This run uses the IHP SG13G2 PDK with a modified .lib file. The gates' delay, capacitance and power values were changed, so the results differ from those of the original IHP SG13G2. The other PDK files (.lef, .gds, wire RC) are unchanged.

File: config.mk
export PLATFORM = ihp-sg13g2
export DESIGN_NAME = min_weight_solution_sink_flat
export DESIGN_NICKNAME = d
export VERILOG_FILES = /design/src/rtl/min_weight_solution_sink_if.sv /design/src/rtl/min_weight_solution_sink.sv /design/src/flat_wrapper.sv
export SDC_FILE = /design/constraint.sdc
export NUM_CORES = 1
export LEC_CHECK = 0
export BUFFER_PORTS_ARGS = -buffer_cell sg13g2_buf_1
export CAP_MARGIN = 0
export CORE_MARGIN = 22
export CORE_UTILIZATION = 55
export DETAILED_ROUTE_END_ITERATION = 8
export LIB_FILES = /design/modified/sg13g2_stdcell_typ_1p20V_25C.lib
export MAX_ROUTING_LAYER = Metal4
export PLACE_DENSITY_LB_ADDON = 0.2
export SLEW_MARGIN = 20
export SYNTH_ARGS = -nofsm -noshare
export SYNTH_HDL_FRONTEND = slang
export SYNTH_SLANG_ARGS = --single-unit
File: constraint.sdc
create_clock -name clk -period 8 [get_ports clk]
set_input_delay 1.2 -clock clk [delete_from_list [all_inputs] [get_ports clk]]
set_output_delay 1.2 -clock clk [all_outputs]
set_load 0.005 [all_outputs]
File: src/rtl/min_weight_solution_sink_if.sv
// AXI-Stream bundle carrying solution bit-vector beats.
// Slave side only drives tready.
interface axi_stream_if #(
    parameter int DATA_W = 8
);
    logic [DATA_W-1:0] tdata;
    logic              tvalid;
    logic              tready;
    logic              tlast;

    modport master (output tdata, output tvalid, output tlast, input tready);
    modport slave  (input tdata, input tvalid, input tlast, output tready);
endinterface

File: src/rtl/min_weight_solution_sink.sv
// Reassembles streamed GF(2) solutions and keeps the minimum-weight one.
// Reports best vector, its weight and the solution count on the final beat.
module min_weight_solution_sink #(
    parameter int MAX_VEC_LENGTH = 16,
    parameter int AXI_DATA_WIDTH = 8,
    parameter int COUNT_W        = 16,
    localparam int LEN_W     = $clog2(MAX_VEC_LENGTH + 1),
    localparam int BEATS_MAX = (MAX_VEC_LENGTH + AXI_DATA_WIDTH - 1) / AXI_DATA_WIDTH
) (
    input  logic                      clk,
    input  logic                      rst,
    input  logic [LEN_W-1:0]          vec_length,
    input  logic                      start,
    axi_stream_if.slave               solution_stream,
    output logic                      busy,
    output logic                      done,
    output logic                      error,
    output logic [MAX_VEC_LENGTH-1:0] best_vec,
    output logic [LEN_W-1:0]          best_weight,
    output logic [COUNT_W-1:0]        solution_count
);

    localparam int BUF_W = BEATS_MAX * AXI_DATA_WIDTH;
    localparam int IDX_W = $clog2(BEATS_MAX + 1);

    typedef enum logic [1:0] {
        S_IDLE,
        S_RECV,
        S_EVAL,
        S_DONE
    } state_t;

    state_t                    state_q, state_d;
    logic [LEN_W-1:0]          len_q, len_d;
    logic [IDX_W-1:0]          beat_idx_q, beat_idx_d;
    logic [BUF_W-1:0]          buf_q, buf_d;
    logic                      last_q, last_d;
    logic [MAX_VEC_LENGTH-1:0] best_vec_q, best_vec_d;
    logic [LEN_W-1:0]          best_weight_q, best_weight_d;
    logic [COUNT_W-1:0]        count_q, count_d;
    logic                      error_q, error_d;
    logic                      tready_q, tready_d;

    logic [IDX_W-1:0]          beats_need;
    logic [MAX_VEC_LENGTH-1:0] vec_masked;
    logic [LEN_W-1:0]          weight;
    logic                      accept;
    logic                      len_bad;

    // Assembled vector with bits at and above the latched length cleared
    always_comb begin
        beats_need = IDX_W'((int'(len_q) + AXI_DATA_WIDTH - 1) / AXI_DATA_WIDTH);
        vec_masked = '0;
        weight     = '0;
        for (int i = 0; i < MAX_VEC_LENGTH; i++) begin
            vec_masked[i] = buf_q[i] & (i < int'(len_q));
        end
        for (int i = 0; i < MAX_VEC_LENGTH; i++) begin
            weight = weight + LEN_W'(vec_masked[i]);
        end
    end

    assign accept  = solution_stream.tvalid && tready_q;
    assign len_bad = (vec_length == '0) || (int'(vec_length) > MAX_VEC_LENGTH);

    always_comb begin
        state_d       = state_q;
        len_d         = len_q;
        beat_idx_d    = beat_idx_q;
        buf_d         = buf_q;
        last_d        = last_q;
        best_vec_d    = best_vec_q;
        best_weight_d = best_weight_q;
        count_d       = count_q;
        error_d       = error_q;
        tready_d      = 1'b0;
        unique case (state_q)
            S_IDLE: begin
                if (start) begin
                    len_d         = vec_length;
                    beat_idx_d    = '0;
                    buf_d         = '0;
                    last_d        = 1'b0;
                    count_d       = '0;
                    error_d       = 1'b0;
                    best_vec_d    = '0;
                    best_weight_d = '1;
                    if (len_bad) begin
                        error_d = 1'b1;
                        state_d = S_DONE;
                    end else begin
                        tready_d = 1'b1;
                        state_d  = S_RECV;
                    end
                end
            end
            S_RECV: begin
                tready_d = 1'b1;
                if (accept) begin
                    buf_d[int'(beat_idx_q)*AXI_DATA_WIDTH +: AXI_DATA_WIDTH] =
                        solution_stream.tdata;
                    if (beat_idx_q == beats_need - 1'b1) begin
                        beat_idx_d = '0;
                        last_d     = solution_stream.tlast;
                        tready_d   = 1'b0;
                        state_d    = S_EVAL;
                    end else if (solution_stream.tlast) begin
                        // Stream ended mid-vector: drop the partial vector
                        beat_idx_d = '0;
                        buf_d      = '0;
                        error_d    = 1'b1;
                        tready_d   = 1'b0;
                        state_d    = S_DONE;
                    end else begin
                        beat_idx_d = beat_idx_q + 1'b1;
                    end
                end
            end
            S_EVAL: begin
                if (count_q != '1) begin
                    count_d = count_q + 1'b1;
                end
                if (weight < best_weight_q) begin
                    best_vec_d    = vec_masked;
                    best_weight_d = weight;
                end
                if (last_q) begin
                    state_d = S_DONE;
                end else begin
                    tready_d = 1'b1;
                    state_d  = S_RECV;
                end
            end
            S_DONE: begin
                state_d = S_IDLE;
            end
            default: begin
                state_d = S_IDLE;
            end
        endcase
    end

    always_ff @(posedge clk) begin
        if (rst) begin
            state_q       <= S_IDLE;
            len_q         <= '0;
            beat_idx_q    <= '0;
            buf_q         <= '0;
            last_q        <= 1'b0;
            best_vec_q    <= '0;
            best_weight_q <= '0;
            count_q       <= '0;
            error_q       <= 1'b0;
            tready_q      <= 1'b0;
        end else begin
            state_q       <= state_d;
            len_q         <= len_d;
            beat_idx_q    <= beat_idx_d;
            buf_q         <= buf_d;
            last_q        <= last_d;
            best_vec_q    <= best_vec_d;
            best_weight_q <= best_weight_d;
            count_q       <= count_d;
            error_q       <= error_d;
            tready_q      <= tready_d;
        end
    end

    assign solution_stream.tready = tready_q;
    assign busy                   = (state_q != S_IDLE);
    assign done                   = (state_q == S_DONE);
    assign error                  = error_q;
    assign best_vec               = best_vec_q;
    assign best_weight            = best_weight_q;
    assign solution_count         = count_q;

endmodule

File: src/flat_wrapper.sv
// flat-port wrapper written by rule: the top's interface ports become plain ports
module min_weight_solution_sink_flat 
#(
    parameter int MAX_VEC_LENGTH = 16,
    parameter int AXI_DATA_WIDTH = 8,
    parameter int COUNT_W        = 16,
    localparam int LEN_W     = $clog2(MAX_VEC_LENGTH + 1),
    localparam int BEATS_MAX = (MAX_VEC_LENGTH + AXI_DATA_WIDTH - 1) / AXI_DATA_WIDTH
)
  (clk, rst, vec_length, start, busy, done, error, best_vec, best_weight, solution_count, solution_stream_tdata, solution_stream_tvalid, solution_stream_tlast, solution_stream_tready);
  axi_stream_if #(.DATA_W(8)) solution_stream_i ();
  input  logic clk;
  input  logic rst;
  input  logic [LEN_W-1:0] vec_length;
  input  logic start;
  output logic busy;
  output logic done;
  output logic error;
  output logic [MAX_VEC_LENGTH-1:0] best_vec;
  output logic [LEN_W-1:0] best_weight;
  output logic [COUNT_W-1:0] solution_count;
  input wire logic [$bits(solution_stream_i.tdata)-1:0] solution_stream_tdata;
  input wire logic [$bits(solution_stream_i.tvalid)-1:0] solution_stream_tvalid;
  input wire logic [$bits(solution_stream_i.tlast)-1:0] solution_stream_tlast;
  output wire logic [$bits(solution_stream_i.tready)-1:0] solution_stream_tready;
  assign solution_stream_i.tdata = solution_stream_tdata;
  assign solution_stream_i.tvalid = solution_stream_tvalid;
  assign solution_stream_i.tlast = solution_stream_tlast;
  assign solution_stream_tready = solution_stream_i.tready;
  min_weight_solution_sink #(.MAX_VEC_LENGTH(MAX_VEC_LENGTH), .AXI_DATA_WIDTH(AXI_DATA_WIDTH), .COUNT_W(COUNT_W)) u_core (.clk(clk), .rst(rst), .vec_length(vec_length), .start(start), .solution_stream(solution_stream_i), .busy(busy), .done(done), .error(error), .best_vec(best_vec), .best_weight(best_weight), .solution_count(solution_count));
endmodule
File: ihp-sg13g2_excerpts/config.mk
# From ihp-sg13g2/config.mk (excerpt)
# A value set with ?= is a default, which the design's own settings replace.
export DONT_USE_CELLS += \
sg13g2_lgcp_1 \
sg13g2_sighold \
sg13g2_slgcp_1 \
sg13g2_dfrbp_2
export MIN_ROUTING_LAYER    ?= Metal2
export MAX_ROUTING_LAYER    ?= Metal5
File: ihp-sg13g2_excerpts/tech.lef
# From ihp-sg13g2/lef/sg13g2_tech.lef (excerpt)
LAYER Metal1
  TYPE ROUTING ;
  DIRECTION HORIZONTAL ;
  PITCH 0.42 ;
  WIDTH 0.16 ;
END Metal1
LAYER Metal2
  TYPE ROUTING ;
  DIRECTION VERTICAL ;
  PITCH 0.48 ;
  WIDTH 0.20 ;
END Metal2
LAYER Metal3
  TYPE ROUTING ;
  DIRECTION HORIZONTAL ;
  PITCH 0.42 ;
  WIDTH 0.20 ;
END Metal3
LAYER Metal4
  TYPE ROUTING ;
  DIRECTION VERTICAL ;
  PITCH 0.48 ;
  WIDTH 0.20 ;
END Metal4
LAYER Metal5
  TYPE ROUTING ;
  DIRECTION HORIZONTAL ;
  PITCH 0.42 ;
  WIDTH 0.20 ;
END Metal5
# From ihp-sg13g2/lef/sg13g2_stdcell.lef (excerpt)
SITE CoreSite
  CLASS CORE ;
  SIZE 0.48 BY 3.78 ;
END CoreSite
File: ihp-sg13g2_excerpts/setRC.tcl
# From ihp-sg13g2/setRC.tcl (excerpt)
# Resistance in kohm and capacitance in pF, per um of wire. Final timing uses extracted values instead.
set_layer_rc -layer Metal2 -resistance 2.53519E-03 -capacitance 1.69121E-04
set_layer_rc -layer Metal3 -resistance 1.54329E-03 -capacitance 1.82832E-04
set_layer_rc -layer Metal4 -resistance 6.31424E-04 -capacitance 1.66454E-04
set_layer_rc -layer Metal5 -resistance 6.84051E-04 -capacitance 8.57431E-05
set_wire_rc -signal -resistance 2.07259E-03 -capacitance 1.73072E-04
set_wire_rc -clock -resistance 2.48603E-03 -capacitance 1.44812E-04
File: ihp-sg13g2_excerpts/modified/cells.lib
/* Modified .lib (not the original IHP SG13G2 values) */
/* An excerpt, not the whole library; the values are the modified ones that the flow read. It holds,
   for a selection of cell families, the type with the most total area after synthesis of run 1. It
   also covers part of the worst setup path after layout of run 1. Delay tables are given for some
   arcs of that path, cut to the rows and columns near its slews and loads. Of an arc's conditions,
   only those that set its delay on the path are kept. The other tables are samples, cut to their
   first index points. Everything else is left out. */
/* /design/modified/sg13g2_stdcell_typ_1p20V_25C.lib (modified) */
library (sg13g2_stdcell_typ_1p20V_25C) {
  delay_model : table_lookup;
  capacitive_load_unit (1,pf);
  leakage_power_unit : "1pW";
  time_unit : "1ns";
  voltage_unit : "1V";
  input_threshold_pct_fall : 50;
  input_threshold_pct_rise : 50;
  nom_voltage : 1.2;
  output_threshold_pct_fall : 50;
  output_threshold_pct_rise : 50;
  slew_lower_threshold_pct_fall : 20;
  slew_lower_threshold_pct_rise : 20;
  slew_upper_threshold_pct_fall : 80;
  slew_upper_threshold_pct_rise : 80;
  power_lut_template (POWER_7x7ds1) {
    variable_1 : input_transition_time;
    variable_2 : total_output_net_capacitance;
  }
  lu_table_template (TIMING_DELAY_7x7ds1) {
    variable_1 : input_net_transition;
    variable_2 : total_output_net_capacitance;
  }
  power_lut_template (passive_POWER_7x1ds1) {
    variable_1 : input_transition_time;
  }
  cell (sg13g2_a21oi_1) {
    area : 9.072;
    cell_leakage_power : 104.174;
    pin (Y) {
      direction : "output";
      function : "!((A1*A2)+B1)";
      internal_power () {
        related_pin : "B1";
        rise_power (POWER_7x7ds1) {
          index_1 ("0.0186, 0.0966");
          index_2 ("0.001, 0.0234, 0.039");
          values ( \
            "0.00246935, 0.00296204, 0.00291659", \
            "0.0024039, 0.00268801, 0.0027409" \
          );
        }
      }
    }
    pin (A1) {
      direction : "input";
      capacitance : 0.00340573;
      rise_capacitance : 0.00337409;
      fall_capacitance : 0.00343737;
    }
    pin (A2) {
      direction : "input";
      capacitance : 0.00344592;
      rise_capacitance : 0.00349828;
      fall_capacitance : 0.00339357;
    }
    pin (B1) {
      direction : "input";
      capacitance : 0.00325247;
      rise_capacitance : 0.00333214;
      fall_capacitance : 0.0031728;
    }
  }
  cell (sg13g2_a221oi_1) {
    area : 14.5152;
    pin (Y) {
      direction : "output";
      function : "!((A1*A2)+(B1*B2)+C1)";
      timing () {
        related_pin : "B2";
        timing_sense : negative_unate;
        timing_type : combinational;
        when : "(A1 * !A2 * B1 * !C1)";
        cell_rise (TIMING_DELAY_7x7ds1) {
          index_1 ("0.0186, 0.0966, 0.174");
          index_2 ("0.0234, 0.039, 0.0648, 0.108");
          values ( \
            "0.395901, 0.572957, 0.86532, 1.3548", \
            "0.435491, 0.612977, 0.906109, 1.3949", \
            "0.47, 0.647701, 0.940441, 1.43043" \
          );
        }
      }
    }
    pin (A1) {
      direction : "input";
      capacitance : 0.0033522;
      rise_capacitance : 0.00332361;
      fall_capacitance : 0.00338079;
    }
    pin (A2) {
      direction : "input";
      capacitance : 0.00339279;
      rise_capacitance : 0.00344736;
      fall_capacitance : 0.00333823;
    }
    pin (B1) {
      direction : "input";
      capacitance : 0.00330472;
      rise_capacitance : 0.00329532;
      fall_capacitance : 0.00331412;
    }
    pin (B2) {
      direction : "input";
      capacitance : 0.00341327;
      rise_capacitance : 0.00348633;
      fall_capacitance : 0.00334021;
    }
    pin (C1) {
      direction : "input";
      capacitance : 0.00322717;
      rise_capacitance : 0.00331471;
      fall_capacitance : 0.00313963;
    }
  }
  cell (sg13g2_and2_1) {
    area : 9.072;
    cell_leakage_power : 143.114;
    pin (X) {
      direction : "output";
      function : "(A*B)";
      timing () {
        related_pin : "A";
        timing_sense : positive_unate;
        timing_type : combinational;
        cell_rise (TIMING_DELAY_7x7ds1) {
          index_1 ("0.0186, 0.0966");
          index_2 ("0.001, 0.0234");
          values ( \
            "0.0762421, 0.155344", \
            "0.11326, 0.193482" \
          );
        }
      }
    }
    pin (A) {
      direction : "input";
      capacitance : 0.00282224;
      rise_capacitance : 0.00282425;
      fall_capacitance : 0.00282022;
    }
    pin (B) {
      direction : "input";
      capacitance : 0.00281509;
      rise_capacitance : 0.00287434;
      fall_capacitance : 0.00275584;
    }
  }
  cell (sg13g2_buf_1) {
    area : 7.2576;
    cell_leakage_power : 79.4282;
    pin (X) {
      direction : "output";
      function : "A";
      timing () {
        related_pin : "A";
        timing_sense : positive_unate;
        timing_type : combinational;
        cell_rise (TIMING_DELAY_7x7ds1) {
          index_1 ("0.3294, 0.6408, 1.263, 2.5074");
          index_2 ("0.0234, 0.039, 0.0648");
          values ( \
            "0.247299, 0.300347, 0.387712", \
            "0.30379, 0.356383, 0.443637", \
            "0.38451, 0.437008, 0.523565", \
            "0.496134, 0.553246, 0.640897" \
          );
        }
      }
    }
    pin (A) {
      direction : "input";
      capacitance : 0.00255763;
      rise_capacitance : 0.00259078;
      fall_capacitance : 0.00252448;
    }
  }
  cell (sg13g2_dfrbpq_1) {
    area : 48.9888;
    cell_leakage_power : 500.306;
    pin (Q) {
      direction : "output";
      function : "IQ";
      timing () {
        related_pin : "CLK";
        timing_sense : non_unate;
        timing_type : rising_edge;
        cell_fall (TIMING_DELAY_7x7ds1) {
          index_1 ("0.0186, 0.0966, 0.174");
          index_2 ("0.001, 0.0234");
          values ( \
            "0.239142, 0.324133", \
            "0.297436, 0.382622", \
            "0.336624, 0.421766" \
          );
        }
      }
    }
    pin (CLK) {
      direction : "input";
      capacitance : 0.00229883;
      rise_capacitance : 0.00246456;
      fall_capacitance : 0.00210549;
      internal_power () {
        rise_power (passive_POWER_7x1ds1) {
          index_1 ("0.0186, 0.0966, 0.174");
          values ( \
            "0.0131457, 0.012686, 0.0127174" \
          );
        }
      }
    }
    pin (D) {
      direction : "input";
      capacitance : 0.00117828;
      rise_capacitance : 0.00116991;
      fall_capacitance : 0.00118667;
    }
    pin (RESET_B) {
      direction : "input";
      capacitance : 0.00422193;
      rise_capacitance : 0.00423017;
      fall_capacitance : 0.00421506;
    }
    ff (IQ,IQN) {
      clear : "RESET_B'";
      clocked_on : "CLK";
      next_state : "D";
    }
  }
  cell (sg13g2_inv_1) {
    area : 5.4432;
    cell_leakage_power : 56.0728;
    pin (Y) {
      direction : "output";
      function : "!(A)";
      timing () {
        related_pin : "A";
        timing_sense : negative_unate;
        timing_type : combinational;
        cell_rise (TIMING_DELAY_7x7ds1) {
          index_1 ("0.0186, 0.0966");
          index_2 ("0.001, 0.0234, 0.039");
          values ( \
            "0.020976, 0.0865948, 0.1307", \
            "0.0406301, 0.129927, 0.175789" \
          );
        }
      }
    }
    pin (A) {
      direction : "input";
      capacitance : 0.00283878;
      rise_capacitance : 0.00289001;
      fall_capacitance : 0.00278755;
    }
  }
  cell (sg13g2_mux2_1) {
    area : 18.144;
    cell_leakage_power : 224.168;
    pin (X) {
      direction : "output";
      function : "(!S*A0)+(S*A1)";
      timing () {
        related_pin : "A0";
        timing_sense : positive_unate;
        timing_type : combinational;
        cell_rise (TIMING_DELAY_7x7ds1) {
          index_1 ("0.0186, 0.0966");
          index_2 ("0.001, 0.0234");
          values ( \
            "0.114311, 0.216491", \
            "0.165695, 0.268357" \
          );
        }
      }
    }
    pin (A0) {
      direction : "input";
      capacitance : 0.00214102;
      rise_capacitance : 0.00217372;
      fall_capacitance : 0.00210832;
    }
    pin (A1) {
      direction : "input";
      capacitance : 0.00222115;
      rise_capacitance : 0.00225371;
      fall_capacitance : 0.00218859;
    }
    pin (S) {
      direction : "input";
      capacitance : 0.00388874;
      rise_capacitance : 0.00392437;
      fall_capacitance : 0.0038531;
    }
  }
  cell (sg13g2_nand2_1) {
    area : 7.2576;
    cell_leakage_power : 77.1833;
    pin (Y) {
      direction : "output";
      function : "!(A*B)";
      timing () {
        related_pin : "A";
        timing_sense : negative_unate;
        timing_type : combinational;
        cell_rise (TIMING_DELAY_7x7ds1) {
          index_1 ("0.0186, 0.0966, 0.174");
          index_2 ("0.001, 0.0234, 0.039");
          values ( \
            "0.031578, 0.120736, 0.180833", \
            "0.0607508, 0.180023, 0.242264", \
            "0.0753092, 0.226998, 0.296673" \
          );
        }
      }
      internal_power () {
        related_pin : "B";
        rise_power (POWER_7x7ds1) {
          index_1 ("0.0186, 0.0966, 0.174");
          index_2 ("0.001, 0.0234");
          values ( \
            "0.00218669, 0.00235208", \
            "0.00201568, 0.00219948", \
            "0.0021461, 0.00213035" \
          );
        }
      }
    }
    pin (A) {
      direction : "input";
      capacitance : 0.00259734;
      rise_capacitance : 0.00263488;
      fall_capacitance : 0.0025598;
    }
    pin (B) {
      direction : "input";
      capacitance : 0.00268031;
      rise_capacitance : 0.00278643;
      fall_capacitance : 0.00257418;
    }
  }
  cell (sg13g2_nor2_1) {
    area : 7.2576;
    cell_leakage_power : 97.8497;
    pin (Y) {
      direction : "output";
      function : "!(A+B)";
      timing () {
        related_pin : "B";
        timing_sense : negative_unate;
        timing_type : combinational;
        cell_fall (TIMING_DELAY_7x7ds1) {
          index_1 ("0.0186, 0.0966, 0.174");
          index_2 ("0.001, 0.0234");
          values ( \
            "0.0206224, 0.0693162", \
            "0.0406047, 0.112594", \
            "0.051271, 0.144908" \
          );
        }
      }
    }
    pin (A) {
      direction : "input";
      capacitance : 0.00261498;
      rise_capacitance : 0.00259047;
      fall_capacitance : 0.00263949;
    }
    pin (B) {
      direction : "input";
      capacitance : 0.00251039;
      rise_capacitance : 0.00257378;
      fall_capacitance : 0.00244699;
    }
  }
  cell (sg13g2_o21ai_1) {
    area : 9.072;
    cell_leakage_power : 130.439;
    pin (Y) {
      direction : "output";
      function : "!((A1+A2)*B1)";
      timing () {
        related_pin : "A2";
        timing_sense : negative_unate;
        timing_type : combinational;
        cell_rise (TIMING_DELAY_7x7ds1) {
          index_1 ("0.3294, 0.6408");
          index_2 ("0.0234, 0.039, 0.0648");
          values ( \
            "0.45694, 0.605836, 0.839818", \
            "0.591223, 0.767524, 1.02369" \
          );
        }
      }
    }
    pin (A1) {
      direction : "input";
      capacitance : 0.00343898;
      rise_capacitance : 0.00353346;
      fall_capacitance : 0.0033445;
    }
    pin (A2) {
      direction : "input";
      capacitance : 0.00340741;
      rise_capacitance : 0.00359809;
      fall_capacitance : 0.00321673;
    }
    pin (B1) {
      direction : "input";
      capacitance : 0.00327382;
      rise_capacitance : 0.00336561;
      fall_capacitance : 0.00318203;
    }
  }
  cell (sg13g2_or2_1) {
    area : 9.072;
    cell_leakage_power : 78.1286;
    pin (X) {
      direction : "output";
      function : "(A+B)";
      timing () {
        related_pin : "B";
        timing_sense : positive_unate;
        timing_type : combinational;
        cell_fall (TIMING_DELAY_7x7ds1) {
          index_1 ("0.0186, 0.0966, 0.174");
          index_2 ("0.001, 0.0234");
          values ( \
            "0.0817155, 0.143255", \
            "0.112078, 0.17444", \
            "0.133613, 0.197414" \
          );
        }
      }
    }
    pin (A) {
      direction : "input";
      capacitance : 0.00244406;
      rise_capacitance : 0.00243471;
      fall_capacitance : 0.00245341;
    }
    pin (B) {
      direction : "input";
      capacitance : 0.00227415;
      rise_capacitance : 0.00232547;
      fall_capacitance : 0.00222282;
    }
  }
  cell (sg13g2_tiehi) {
    area : 7.2576;
    cell_leakage_power : 59.8081;
    pin (L_HI) {
      direction : "output";
      function : "1";
    }
  }
  cell (sg13g2_xnor2_1) {
    area : 14.5152;
    cell_leakage_power : 142.18;
    pin (Y) {
      direction : "output";
      function : "!(A^B)";
    }
    pin (A) {
      direction : "input";
      capacitance : 0.00466609;
      rise_capacitance : 0.00469363;
      fall_capacitance : 0.00463854;
    }
    pin (B) {
      direction : "input";
      capacitance : 0.0042233;
      rise_capacitance : 0.00424098;
      fall_capacitance : 0.00420562;
    }
  }
  cell (sg13g2_xor2_1) {
    area : 14.5152;
    pin (X) {
      direction : "output";
      function : "(A^B)";
      timing () {
        related_pin : "A";
        timing_sense : positive_unate;
        timing_type : combinational;
        when : "!B";
        cell_rise (TIMING_DELAY_7x7ds1) {
          index_1 ("0.174, 0.3294, 0.6408, 1.263");
          index_2 ("0.001, 0.0234, 0.039");
          values ( \
            "0.229813, 0.457704, 0.613359", \
            "0.292974, 0.519614, 0.674868", \
            "0.383245, 0.612831, 0.767713", \
            "0.504825, 0.744531, 0.897726" \
          );
        }
      }
    }
    pin (A) {
      direction : "input";
      capacitance : 0.00476857;
      rise_capacitance : 0.00482533;
      fall_capacitance : 0.00471181;
    }
    pin (B) {
      direction : "input";
      capacitance : 0.00426256;
      rise_capacitance : 0.00432992;
      fall_capacitance : 0.00419519;
    }
  }
}
The following results are with the modified .lib, not the original.
# Cells and area after synthesis of run 1, for the excerpt's cell types
# synth_cells_by_type
cell_type	count	area_um2
dfrbpq_1	65	3184.3
a21oi_1	57	517.1
nand2_1	62	450.0
nor2_1	61	442.7
o21ai_1	38	344.7
buf_1	38	275.8
xnor2_1	19	275.8
a221oi_1	17	246.8
xor2_1	13	188.7
mux2_1	9	163.3
and2_1	15	136.1
or2_1	13	117.9
inv_1	19	103.4
tiehi	1	7.3
other types (19)	172	1904.6
total	599	8358.4

# Worst setup path after layout of run 1, arc by arc
# Loads are pin plus wire capacitance. Wire resistance can move a delay away from a plain table lookup.
# layout_launch
path_type	flip-flop to flip-flop
launch_clock_arrival_ns	0.4346
# layout_arcs
cell_type	pins	edge_in_out	input_wire_delay_ns	input_transition_ns	load_pF	arc_delay_ns	t_out_ns
dfrbpq_1	CLK to Q	rise to fall	0.0000	0.0416	0.0231	0.3400	0.7747
buf_1	A to X	fall to fall	0.0002	0.1196	0.0284	0.1946	0.9695
or2_1	B to X	fall to fall	0.0004	0.1153	0.0134	0.1519	1.1218
a22oi_1	B2 to Y	fall to rise	0.0001	0.0558	0.0317	0.3174	1.4392
xor2_1	B to X	rise to rise	0.0004	0.3760	0.0191	0.4669	1.9065
xor2_1	A to X	rise to rise	0.0002	0.3688	0.0159	0.4558	2.3624
xnor2_1	B to Y	rise to rise	0.0001	0.3294	0.0246	0.5468	2.9093
xnor2_1	A to Y	rise to fall	0.0004	0.4546	0.0206	0.4776	3.3872
o21ai_1	A2 to Y	fall to rise	0.0002	0.3541	0.0352	0.5819	3.9694
a21oi_2	A2 to Y	rise to fall	0.0006	0.5196	0.0147	0.2390	4.2090
xnor2_1	A to Y	fall to fall	0.0001	0.1516	0.0138	0.3076	4.5167
a21oi_1	A2 to Y	fall to rise	0.0002	0.2326	0.0048	0.1742	4.6910
a21oi_1	A2 to Y	rise to fall	0.0000	0.1113	0.0089	0.1462	4.8373
a221oi_1	B2 to Y	fall to rise	0.0001	0.0987	0.0452	0.6830	5.5204
buf_1	A to X	rise to rise	0.0024	0.7856	0.0295	0.3429	5.8656
nor2_1	B to Y	rise to fall	0.0002	0.1607	0.0055	0.0673	5.9331
a21o_1	B1 to X	fall to fall	0.0001	0.0784	0.0048	0.1626	6.0957
# layout_capture
arrival_ns	6.0958
required_time_ns	8.2602
slack_ns	2.1644

The following results are with the modified .lib, not the original.
==> results by group, run 1 <==
Run status
  – Outcome: finished, violations left
  – Failing checks: max-fanout violations

Clock tree
  – Max Buffers Root-to-Sink: 2
  – Post-CTS Hold Buffers: 0
  – CTS clk-pin slew, worst paths: 0.04 ns
  – # resized after CTS: 0
  – CTS tree: done
  – Post-CTS setup buffer count: 0
  – Clock Sink Count: 65
  – CTS Buf Count: 17
  – Worst skew pair latency: 0.44 ns
  – Root Buffer: buf_4
  – H-tree lvl count: 4

Yosys
  – Warning count from the yosys run: 1
  – Seq/Total Area, Yosys: 38.10%
  – Post-synth top flop: dfrbpq_1
  – FF+latch count, synth: 65
  – Post-synthesis cell type count: 33
  – Avg Inst Size Synth: 13.95 um^2
  – Netlist Area Pre-Place: 8359 um^2
  – Syn Inst Count: 599

GRT
  – Grt ovf: 0
  – Busiest grt layer: Metal2
  – GR Util Metal4: 0.2578%
  – Global-route wire length before repair: 26660 um
  – Grt Metal3 use: 12.33%
  – Antenna violations before repair: 0
  – Vias in the first global route: 4414
  – Pin count of the biggest net entering global routing: 17
  – GRT Util Overall: 11.19%
  – Metal2 usage: 20.64%

Power and ir drop
  – Pwr/cell area: 95.40 nW/um^2
  – LEAKAGE: 0.3709 uW
  – Maximum VDD drop: 1.913 mV

Layout
  – Area growth syn-to-layout: 13.54%
  – Core Util, Final: 63.86%
  – FILL cells: 803
  – N_diodes: 0
  – Final instance area: 9491 um^2
  – Final net count: 735
  – Share of layout cells above drive strength 1: 3.014%

Die
  – Die footprint: 27980 um^2
  – Initial Utilization: 56.24%
  – Core ar.: 14860 um^2
  – Die height: 167.3 um
  – Row count: 32
  – Die Wd: 167.3 um
  – Tap Count: 0
  – Ports: 59

Drt
  – Wire length on Metal2: 8797 um
  – Drt pass-1 iters: 4
  – Iter 0 DRT Violations: 231
  – DR vias/cell: 6.051
  – Metal4 routed WL: 680 um
  – Remaining DRCs: 0
  – Routed Antenna Nets: 0
  – Wire per inst: 22.59 um
  – Total number of vias: 4417
  – Routed WL: 16490 um
  – Metal3 WL: 7013 um

STA
  – Fmax: 0.1714 GHz
  – Final setup fails: 0
  – Setup_tns: 0 ns
  – Relative slew slack: 68.67%
  – Max-fanout violation count: 1
  – Worst slew pin tran: 0.7856 ns
  – Fin crit period: 5.836 ns
  – RSZ-0062 raised after global routing: no
  – Final Slew Violations: 0
  – Final Skew: 0.005443 ns
  – Fin worst setup slack: 2.164 ns
  – Final hold vios: 0
  – Fin crit share: 72.94%

Min path
  – Hold Path Class: reg2reg

Worst setup path
  – Critical Path AT: 6.10 ns
  – Crit. End Element: flip-flop
  – CP startpoint kind: flip-flop
  – Crit path max fanout: 8
  – Worst Setup Path Type: reg2reg
  – Required time of the critical path: 8.26 ns

Job
  – Max Cap Viol: 0

Place
  – Area of placed instances: 8990 um^2
  – Number of port buffers: 58
  – Post-Place Setup Slack: 2.298 ns
  – Final Wtd Congestion: 0.6535
  – Post-DP HPWL: 13230 um
## state kept, by name, summed over array words and instances (netlist names)
register and count:
u_core.buf_q 16, u_core.len_q 5, u_core.beat_idx_q 2, u_core.error 1, u_core.best_vec 16, u_core.solution_count 16
u_core.best_weight 5, u_core.state_q 2, u_core.solution_stream.tready 1, u_core.last_q 1
## placed cells by master (no fill, tap or decap), types with 2 or more instances in the layout
| cell | n |
|---|---|
| nor4_1 | 8 |
| xnor2_1 | 19 |
| a221oi_1 | 17 |
| nand2_1 | 62 |
| and2_1 | 15 |
| mux2_1 | 9 |
| a22oi_1 | 13 |
| buf_8 | 16 |
| nor2_1 | 61 |
| nand2b_1 | 13 |
| and3_1 | 7 |
| dfrbpq_1 | 65 |
| xor2_1 | 13 |
| nand3b_1 | 4 |
| a21oi_1 | 57 |
| buf_1 | 101 |
| nor2_2 | 2 |
| a21oi_2 | 2 |
| or2_1 | 13 |
| o21ai_1 | 38 |
| nand3_1 | 15 |
| a21o_1 | 28 |
| nor3_1 | 29 |
| inv_1 | 19 |
| nand4_1 | 6 |
| and4_1 | 9 |
| nor2b_1 | 17 |
| or4_1 | 4 |
| tiehi | 65 |
## routing by layer
metal   vias to the layer above  share of wire (%)
Metal1                     2311                  -
Metal2                     1965                 53
Metal3                      141                 43
Metal4                        0                4.1
Metal5                        -                  0
## cells in the mapped netlist (all sizes together), types with 15 or more instances
| cell | count | area [um^2] |
|---|---|---|
| xnor2 | 19 | 275.8 |
| nand2 | 63 | 460.9 |
| dfrbpq | 65 | 3184 |
| buf | 51 | 457.2 |
| o21ai | 38 | 344.7 |
| a221oi | 17 | 246.8 |
| nand3 | 15 | 136.1 |
| inv | 19 | 103.4 |
| and2 | 15 | 136.1 |
| nor2 | 63 | 464.5 |
| a21o | 28 | 355.6 |
| a21oi | 59 | 546.1 |
| nor2b | 17 | 154.2 |
| nor3 | 29 | 263.1 |
## power by group
part	total, uW	internal [uW]	switching, uW
logic	109	40.8	68.2
clock network	247	149	97.7
registers	549	542	7.63
total	905	732	173
## final timing paths
kind                                  start                         to  slack, ns  depth (start not counted)
hold reg to reg   u_core.solution_count[14]  u_core.solution_count[14]       0.45                          2
setup / recovery            u_core.len_q[1]         u_core.best_vec[4]       2.16                         16
setup reg to reg            u_core.len_q[1]         u_core.best_vec[4]       2.16                         16
hold / removal    u_core.solution_count[14]  u_core.solution_count[14]       0.45                          2
## area by class of cell
cell class	instances	area, um^2	area share, %
tie cells	65	471.7	4.970
multi-input cells	463	4607	48.54
flip-flops and latches	65	3184	33.55
inverters	19	103.4	1.090
repair buffers	86	624.2	6.576
clock buffers	32	500.8	5.276
## through the flow
stage / instances / total power (uW) / hold slack (ns)
floorplan: 663 / 640.0 / 0.4191
global placement: 698 / 661.0 / 0.4302
detailed placement: 698 / 663.7 / 0.4404
CTS: 730 / 910.1 / 0.4596
global route: 730 / 938.6 / 0.4888
finish: 730 / 905.5 / 0.4525
## critical path, stage by stage, from the launching register on
cell and delay, ns:
dfrbpq_1 0.34, buf_1 0.19, or2_1 0.15, a22oi_1 0.32, xor2_1 0.47, xor2_1 0.46
xnor2_1 0.55, xnor2_1 0.48, o21ai_1 0.58, a21oi_2 0.24, xnor2_1 0.31, a21oi_1 0.17
a21oi_1 0.15, a221oi_1 0.68, buf_1 0.34, nor2_1 0.07, a21o_1 0.16
## cell families after synthesis
family / after synthesis / synth area share [%]
mux: 9 / 1.954
simple gates: 267 / 28.05
xor+xnor: 32 / 5.557
flops: 65 / 38.10
other cells: 1 / 0.08683
compound gates: 155 / 19.55
buf+inv: 70 / 6.708
Note: power is estimated with default switching activity, not from simulation.
==> run 2, diff against run 1 <==
--- a/config.mk
+++ b/config.mk
@@ -8,7 +8,7 @@
 export BUFFER_PORTS_ARGS = -buffer_cell sg13g2_buf_1
 export CAP_MARGIN = 0
 export CORE_MARGIN = 22
-export CORE_UTILIZATION = 55
+export CORE_UTILIZATION = 54
 export DETAILED_ROUTE_END_ITERATION = 8
 export LIB_FILES = /design/modified/sg13g2_stdcell_typ_1p20V_25C.lib
 export MAX_ROUTING_LAYER = Metal4
==> constraint.sdc (replaced) <==
create_clock -name clk -period 5.3 [get_ports clk]
set_input_delay 0.795 -clock clk [delete_from_list [all_inputs] [get_ports clk]]
set_output_delay 0.795 -clock clk [all_outputs]
set_load 0.005 [all_outputs]
The following results are with the modified .lib, not the original.
==> run 2 against run 1 <==
  * The flow still finishes with violations (max-fanout violations)
  * Critical path depth stayed put
  * Critical endpoint is now u_core.best_vec[11]
  * Setup slack got worse by 1.8 ns
  * Non-clock buffer count rose by 22
  * Power is 51% higher
  * Die area increased by 1.4%
  * Sequential cell count unchanged
  * Count of clock-buffer cells in the layout did not move
  * Clock skew rose by 0.0045 ns
  * Register-to-register slack worse by 1.8 ns
==> results by group, run 2 (synthesis gave the netlist of run 1 again) <==
Clock tree
  – Post-CTS Hold Buffers: 0 (unchanged)
  – H-tree lvl count: 4 (unchanged)
  – # resized after CTS: 0 (unchanged)
  – CTS Buf Count: 17 (unchanged)
  – CTS clk-pin slew, worst paths: 0.04 ns (about the same)
  – Worst skew pair latency: 0.44 ns (about the same)
  – CTS tree: done
  – Root Buffer: buf_4
  – Post-CTS setup buffer count: 0 (unchanged)
  – Max Buffers Root-to-Sink: 2 (unchanged)
  – Clock Sink Count: 65 (unchanged)

STA
  – Fin crit share: 92.45% (+20 points)
  – Final setup fails: 0 (unchanged)
  – RSZ-0062 raised after global routing: no
  – Setup_tns: 0 ns (unchanged)
  – Final Skew: 0.009956 ns (+0.004513 ns)
  – Fmax: 0.2041 GHz (+19%)
  – Final Slew Violations: 0 (unchanged)
  – Hold slack: 0.4489 ns (-0.003551 ns)
  – Max-fanout violation count: 1 (unchanged)
  – Relative slew slack: 79.83% (+11 points)
  – Worst slew pin tran: 0.5058 ns (-0.2799 ns)
  – Fin worst setup slack: 0.3999 ns (-1.765 ns)
  – Fin crit period: 4.900 ns (-0.9355 ns)
  – Final hold vios: 0 (unchanged)

Worst setup path
  – Critical Path AT: 5.16 ns (-0.94 ns)
  – CP startpoint kind: flip-flop
  – Required time of the critical path: 5.56 ns (-2.70 ns)
  – Worst r2r src: u_core.len_q[4]
  – Critical Path Source: u_core.len_q[4]
  – Crit path max fanout: 8 (unchanged)
  – Crit. End Element: flip-flop
  – Worst Setup Path Type: reg2reg
  – Worst r2r dst: u_core.best_vec[11]
  – FF-to-FF path depth: 16 (unchanged)
  – Flop2flop setup slack: 0.40 ns (-1.76 ns)

Layout
  – FILL cells: 831 (+3.5%)
  – Final instance area: 9654 um^2 (+1.7%)
  – Multi-input combinational cell area: 4607 um^2 (unchanged)
  – Share of layout cells above drive strength 1: 3.191% (+0.18 points)
  – Most common cell after layout, fill and taps aside: buf_1
  – Commonest cells after routing, fill and taps aside: buf_1 (121), dfrbpq_1 (65), tiehi (65)
  – Final net count: 757 (+3.0%)
  – Area growth syn-to-layout: 15.50%
  – Core Util, Final: 64.20% (+0.35 points)
  – Seq. cell area: 3184 um^2 (unchanged)
  – N_diodes: 0 (unchanged)

Drt
  – Routed Antenna Nets: 0 (unchanged)
  – Wire per inst: 22.47 um (-0.54%)
  – DR vias/cell: 5.916 (-2.2%)
  – Wire length on Metal2: 9218 um (+4.8%)
  – Remaining DRCs: 0 (unchanged)
  – Drt pass-1 iters: 4 (unchanged)
  – Total number of vias: 4449 (+0.72%)
  – Metal4 routed WL: 600 um (-12%)
  – Iter 0 DRT Violations: 285 (+23%)
  – Routed WL: 16900 um (+2.5%)
  – Metal3 WL: 7078 um (+0.93%)

GRT
  – Vias in the first global route: 4335 (-1.8%)
  – Pin count of the biggest net entering global routing: 17 (unchanged)
  – Grt ovf: 0 (unchanged)
  – GRT Util Overall: 11.05% (-0.14 points)
  – Global-route wire length before repair: 26540 um (-0.46%)
  – Antenna violations before repair: 0 (unchanged)

Min path
  – Worst min-delay path endpoint: u_core.solution_count[14]
  – Hold Path Cell Cnt: 2 (unchanged)
  – Hold Path Origin: u_core.solution_count[14]
  – Hold Path Class: reg2reg

Power and ir drop
  – Maximum VDD drop: 1.998 mV (+4.4%)
  – LEAKAGE: 0.3678 uW (-0.82%)
  – Pwr/cell area: 141.9 nW/um^2 (+49%)

Run status
  – Outcome: finished, violations left
  – Failing checks: max-fanout violations

Place
  – Number of port buffers: 58 (unchanged)
  – Post-DP HPWL: 13370 um (+1.0%)
  – Post-Place Setup Slack: 0.1686 ns (-2.130 ns)
  – Area of placed instances: 9043 um^2 (+0.59%)
  – Final Wtd Congestion: 0.6485 (-0.77%)

Die
  – Core ar.: 15040 um^2 (+1.2%)
  – Die Wd: 168.4 um (+0.68%)
  – Ports: 59 (unchanged)
  – Row count: 32 (unchanged)
  – Tap Count: 0 (unchanged)
  – Die height: 168.4 um (+0.68%)
  – Die footprint: 28360 um^2 (+1.4%)
  – Initial Utilization: 55.59% (-0.65 points)

Job
  – Max Cap Viol: 0 (unchanged)
## run 2: cell count changes in the layout (fill, tap and decap cells not counted), sizes merged
| cell | previous run | this run |
|---|---|---|
| buf | 118 | 140 |
## run 2: area by class of cell
type	count	area share (%)
clock buffer	32	5.187
sequential	65	32.98
timing repair buffer	108	8.156
inverter	19	1.071
tie	65	4.886
multi-input combinational	463	47.72
## run 2: per-layer routing
layer,part of all wire [%],GRT usage [%]
Metal2,55,20.82
Metal3,42,11.97
Metal5,0,-
Metal4,3.6,0.08006
## run 2: through the flow
step | cells | total power (uW)
after CTS | 737 | 1371
after detailed placement | 705 | 1004
after floorplan | 663 | 966.0
final | 752 | 1370
after global routing | 752 | 1418
after global placement | 705 | 998.8
## run 2: where the power goes
part | internal (uW) | switching [uW] | total [uW]
logic | 65.2 | 106 | 172
registers | 818 | 12.1 | 830
clock network | 225 | 143 | 369
total | 1110 | 262 | 1370
## run 2: worst max-delay path, cell delays in order (launching register included)
cell and delay (ns):
dfrbpq_1 0.35, or4_1 0.24, o21ai_1 0.25, xor2_1 0.38, xor2_1 0.42, nand2_1 0.33, a21oi_1 0.28, mux2_1 0.27
nand3_1 0.13, a221oi_1 0.39, xor2_1 0.47, a221oi_1 0.28, and3_1 0.17, a221oi_1 0.26, buf_1 0.30, nor2_1 0.07
a21o_1 0.16
## run 2: how the worst max path moves through the flow
| stage | endpoint | slack, ns | depth (start not counted) |
|---|---|---|---|
| after global placement | u_core.best_vec[11] | 0.47 | 16 |
| after detailed placement | u_core.best_vec[11] | 0.17 | 16 |
| after floorplan | u_core.best_vec[6] | 0.90 | 19 |
| after global routing | u_core.best_vec[8] | 0.006 | 17 |
| final | u_core.best_vec[11] | 0.40 | 16 |
| after CTS | u_core.best_vec[11] | 0.15 | 16 |
==> run 3, diff against run 2 <==
--- a/config.mk
+++ b/config.mk
@@ -13,7 +13,9 @@
 export LIB_FILES = /design/modified/sg13g2_stdcell_typ_1p20V_25C.lib
 export MAX_ROUTING_LAYER = Metal4
 export PLACE_DENSITY_LB_ADDON = 0.2
+export REMOVE_ABC_BUFFERS = 1
 export SLEW_MARGIN = 20
 export SYNTH_ARGS = -nofsm -noshare
 export SYNTH_HDL_FRONTEND = slang
 export SYNTH_SLANG_ARGS = --single-unit
+export TNS_END_PERCENT = 30
The following results are with the modified .lib, not the original.
==> run 3 against run 2 <==
  * The flow still finishes with violations (max-fanout violations)
  * Critical path depth increased by 2
  * Power increased by 0.14%
  * Worst hold slack better by 0.0061 ns
  * Final area down 0.28%
  * First-iteration DRC count is 6.3% lower
  * Clock skew shrank 0.0057 ns
  * Wire length down 0.31%
  * Sequential power barely moved
  * Combinational power about the same
  * Non-clock buffer count shrank 4
  * Register-to-register slack lost 0.12 ns
==> results by group, run 3 (synthesis gave the netlist of run 1 again) <==
STA
  – Final Skew: 0.004239 ns (-0.005717 ns)
  – Final setup fails: 0 (unchanged)
  – Fin crit period: 5.016 ns (+0.1158 ns)
  – Max-fanout violation count: 1 (unchanged)
  – Final hold vios: 0 (unchanged)
  – Fmax: 0.1994 GHz (-2.3%)
  – Worst slew pin tran: 0.5282 ns (+0.02243 ns)
  – Final Slew Violations: 0 (unchanged)
  – Relative slew slack: 78.94% (-0.89 points)
  – Fin crit share: 94.64% (+2.2 points)

Clock tree
  – Max Buffers Root-to-Sink: 2 (unchanged)
  – Root Buffer: buf_4
  – H-tree lvl count: 4 (unchanged)
  – Post-CTS Hold Buffers: 0 (unchanged)
  – CTS clk-pin slew, worst paths: 0.04 ns (about the same)
  – Worst skew pair latency: 0.44 ns (about the same)
  – CTS Buf Count: 17 (unchanged)
  – Clock Sink Count: 65 (unchanged)
  – CTS tree: done

Worst setup path
  – Crit path max fanout: 8 (unchanged)
  – Required time of the critical path: 5.55 ns (about the same)
  – CP startpoint kind: flip-flop
  – Critical Path AT: 5.27 ns (+0.11 ns)
  – Critical Path Source: u_core.len_q[2]
  – Worst r2r dst: u_core.best_vec[8]
  – Worst r2r src: u_core.len_q[2]
  – Crit. End Element: flip-flop
  – Worst Setup Path Type: reg2reg
  – FF-to-FF path depth: 18 (+2)
  – Flop2flop setup slack: 0.28 ns (-0.12 ns)

Run status
  – Outcome: finished, violations left
  – Failing checks: max-fanout violations

Layout
  – Commonest cells after routing, fill and taps aside: buf_1 (116), dfrbpq_1 (65), tiehi (65)
  – Area growth syn-to-layout: 15.17%
  – Core Util, Final: 64.02% (-0.18 points)
  – Multi-input combinational cell area: 4607 um^2 (unchanged)
  – N_diodes: 0 (unchanged)
  – Final instance area: 9627 um^2 (-0.28%)
  – FILL cells: 816 (-1.8%)
  – Final net count: 753 (-0.53%)
  – Seq. cell area: 3184 um^2 (unchanged)
  – Cell Count, Final, Fillers Out: 748 (-0.53%)
  – Share of layout cells above drive strength 1: 3.342% (+0.15 points)
  – Most common cell after layout, fill and taps aside: buf_1

Die
  – Die Wd: 168.4 um (unchanged)
  – Ports: 59 (unchanged)
  – Core ar.: 15040 um^2 (unchanged)
  – Die footprint: 28360 um^2 (unchanged)
  – Die height: 168.4 um (unchanged)
  – Row count: 32 (unchanged)
  – Tap Count: 0 (unchanged)
  – Initial Utilization: 55.59% (unchanged)

Min path
  – Hold Path Cell Cnt: 2 (unchanged)
  – Hold Path Class: reg2reg
  – Hold Path Origin: u_core.solution_count[14]
  – Worst min-delay path endpoint: u_core.solution_count[14]

Power and ir drop
  – Maximum VDD drop: 3.496 mV (+75%)
  – LEAKAGE: 0.3709 uW (+0.82%)
  – Pwr/cell area: 142.5 nW/um^2 (+0.43%)
  – Pwr Total: 1372 uW (+0.14%)

Drt
  – Total number of vias: 4490 (+0.92%)
  – Routed WL: 16850 um (-0.31%)
  – Remaining DRCs: 0 (unchanged)
  – Wire per inst: 22.52 um (+0.23%)
  – DR vias/cell: 6.003 (+1.5%)
  – Drt pass-1 iters: 5 (+1)
  – Routed Antenna Nets: 0 (unchanged)
  – Iter 0 DRT Violations: 267 (-6.3%)

Place
  – Number of port buffers: 58 (unchanged)
  – Area of placed instances: 9019 um^2 (-0.26%)
  – Final Wtd Congestion: 0.6416 (-1.1%)
  – Post-DP HPWL: 13260 um (-0.80%)
  – # placed instances: 702 (-0.43%)

GRT
  – Global-route wire length before repair: 26880 um (+1.3%)
  – Pin count of the biggest net entering global routing: 17 (unchanged)
  – Antenna violations before repair: 0 (unchanged)
  – Vias in the first global route: 4420 (+2.0%)
  – Grt ovf: 0 (unchanged)
  – GRT Util Overall: 11.18% (+0.13 points)

Job
  – Max Cap Viol: 0 (unchanged)
[run 3: area by class of cell]
class | instances | area share (%)
Multi-Input combinational cell | 463 | 47.85
Tie cell | 65 | 4.900
Sequential cell | 65 | 33.08
Inverter | 19 | 1.074
Clock buffer | 32 | 5.202
Timing Repair Buffer | 104 | 7.897
[run 3: worst max-delay path by stage]
stage	cells past startpoint	slack [ns]	end
finish	18	0.28	u_core.best_vec[8]
global route	17	-0.02	u_core.best_vec[8]
CTS	15	0.17	u_core.best_vec[13]
detailed placement	15	0.19	u_core.best_vec[13]
global placement	16	0.41	u_core.best_vec[9]
floorplan	14	0.50	u_core.best_vec[13]
[run 3: timing repair]
action,CTS,global route
setup endpoints to repair,0,20
setup buffers,0,14
resized for setup,0,0
[run 3: critical path, stage by stage (launching register included)]
cell and delay [ns]:
dfrbpq_1 0.35, buf_1 0.21, and2_1 0.12, a22oi_1 0.17, xor2_1 0.40, xor2_1 0.34, o21ai_1 0.36, nand3_1 0.39
and2_1 0.19, xnor2_1 0.29, buf_1 0.23, a221oi_1 0.50, o21ai_1 0.17, a221oi_1 0.15, nor2b_1 0.19, a21oi_2 0.13
nor2_2 0.18, buf_1 0.26, a21o_1 0.21
[run 3: routing by layer]
metal,global-route usage [%],share of wire (%),routed length [um],vias up
Metal2,20.62,53,8994,2005
Metal4,0,3.6,603,0
Metal1,-,-,-,2349
Metal3,12.51,43,7247,136
Metal5,-,0,0,-
[run 3: power breakdown]
part | switching, uW | total, uW | internal, uW
registers | 11.5 | 829 | 817
clock network | 146 | 372 | 225
logic | 106 | 171 | 65.5
total | 264 | 1370 | 1110
[run 3: through the flow]
| stage | setup TNS, ns | worst slack (ns) | hold slack [ns] |
|---|---|---|---|
| after CTS | 0 | 0.1731 | 0.4540 |
| after floorplan | 0 | 0.5005 | 0.4170 |
| final | 0 | 0.2841 | 0.4550 |
| after global routing | -0.06444 | -0.02078 | 0.4796 |
| after detailed placement | 0 | 0.1881 | 0.4368 |
| after global placement | 0 | 0.4080 | 0.4270 |
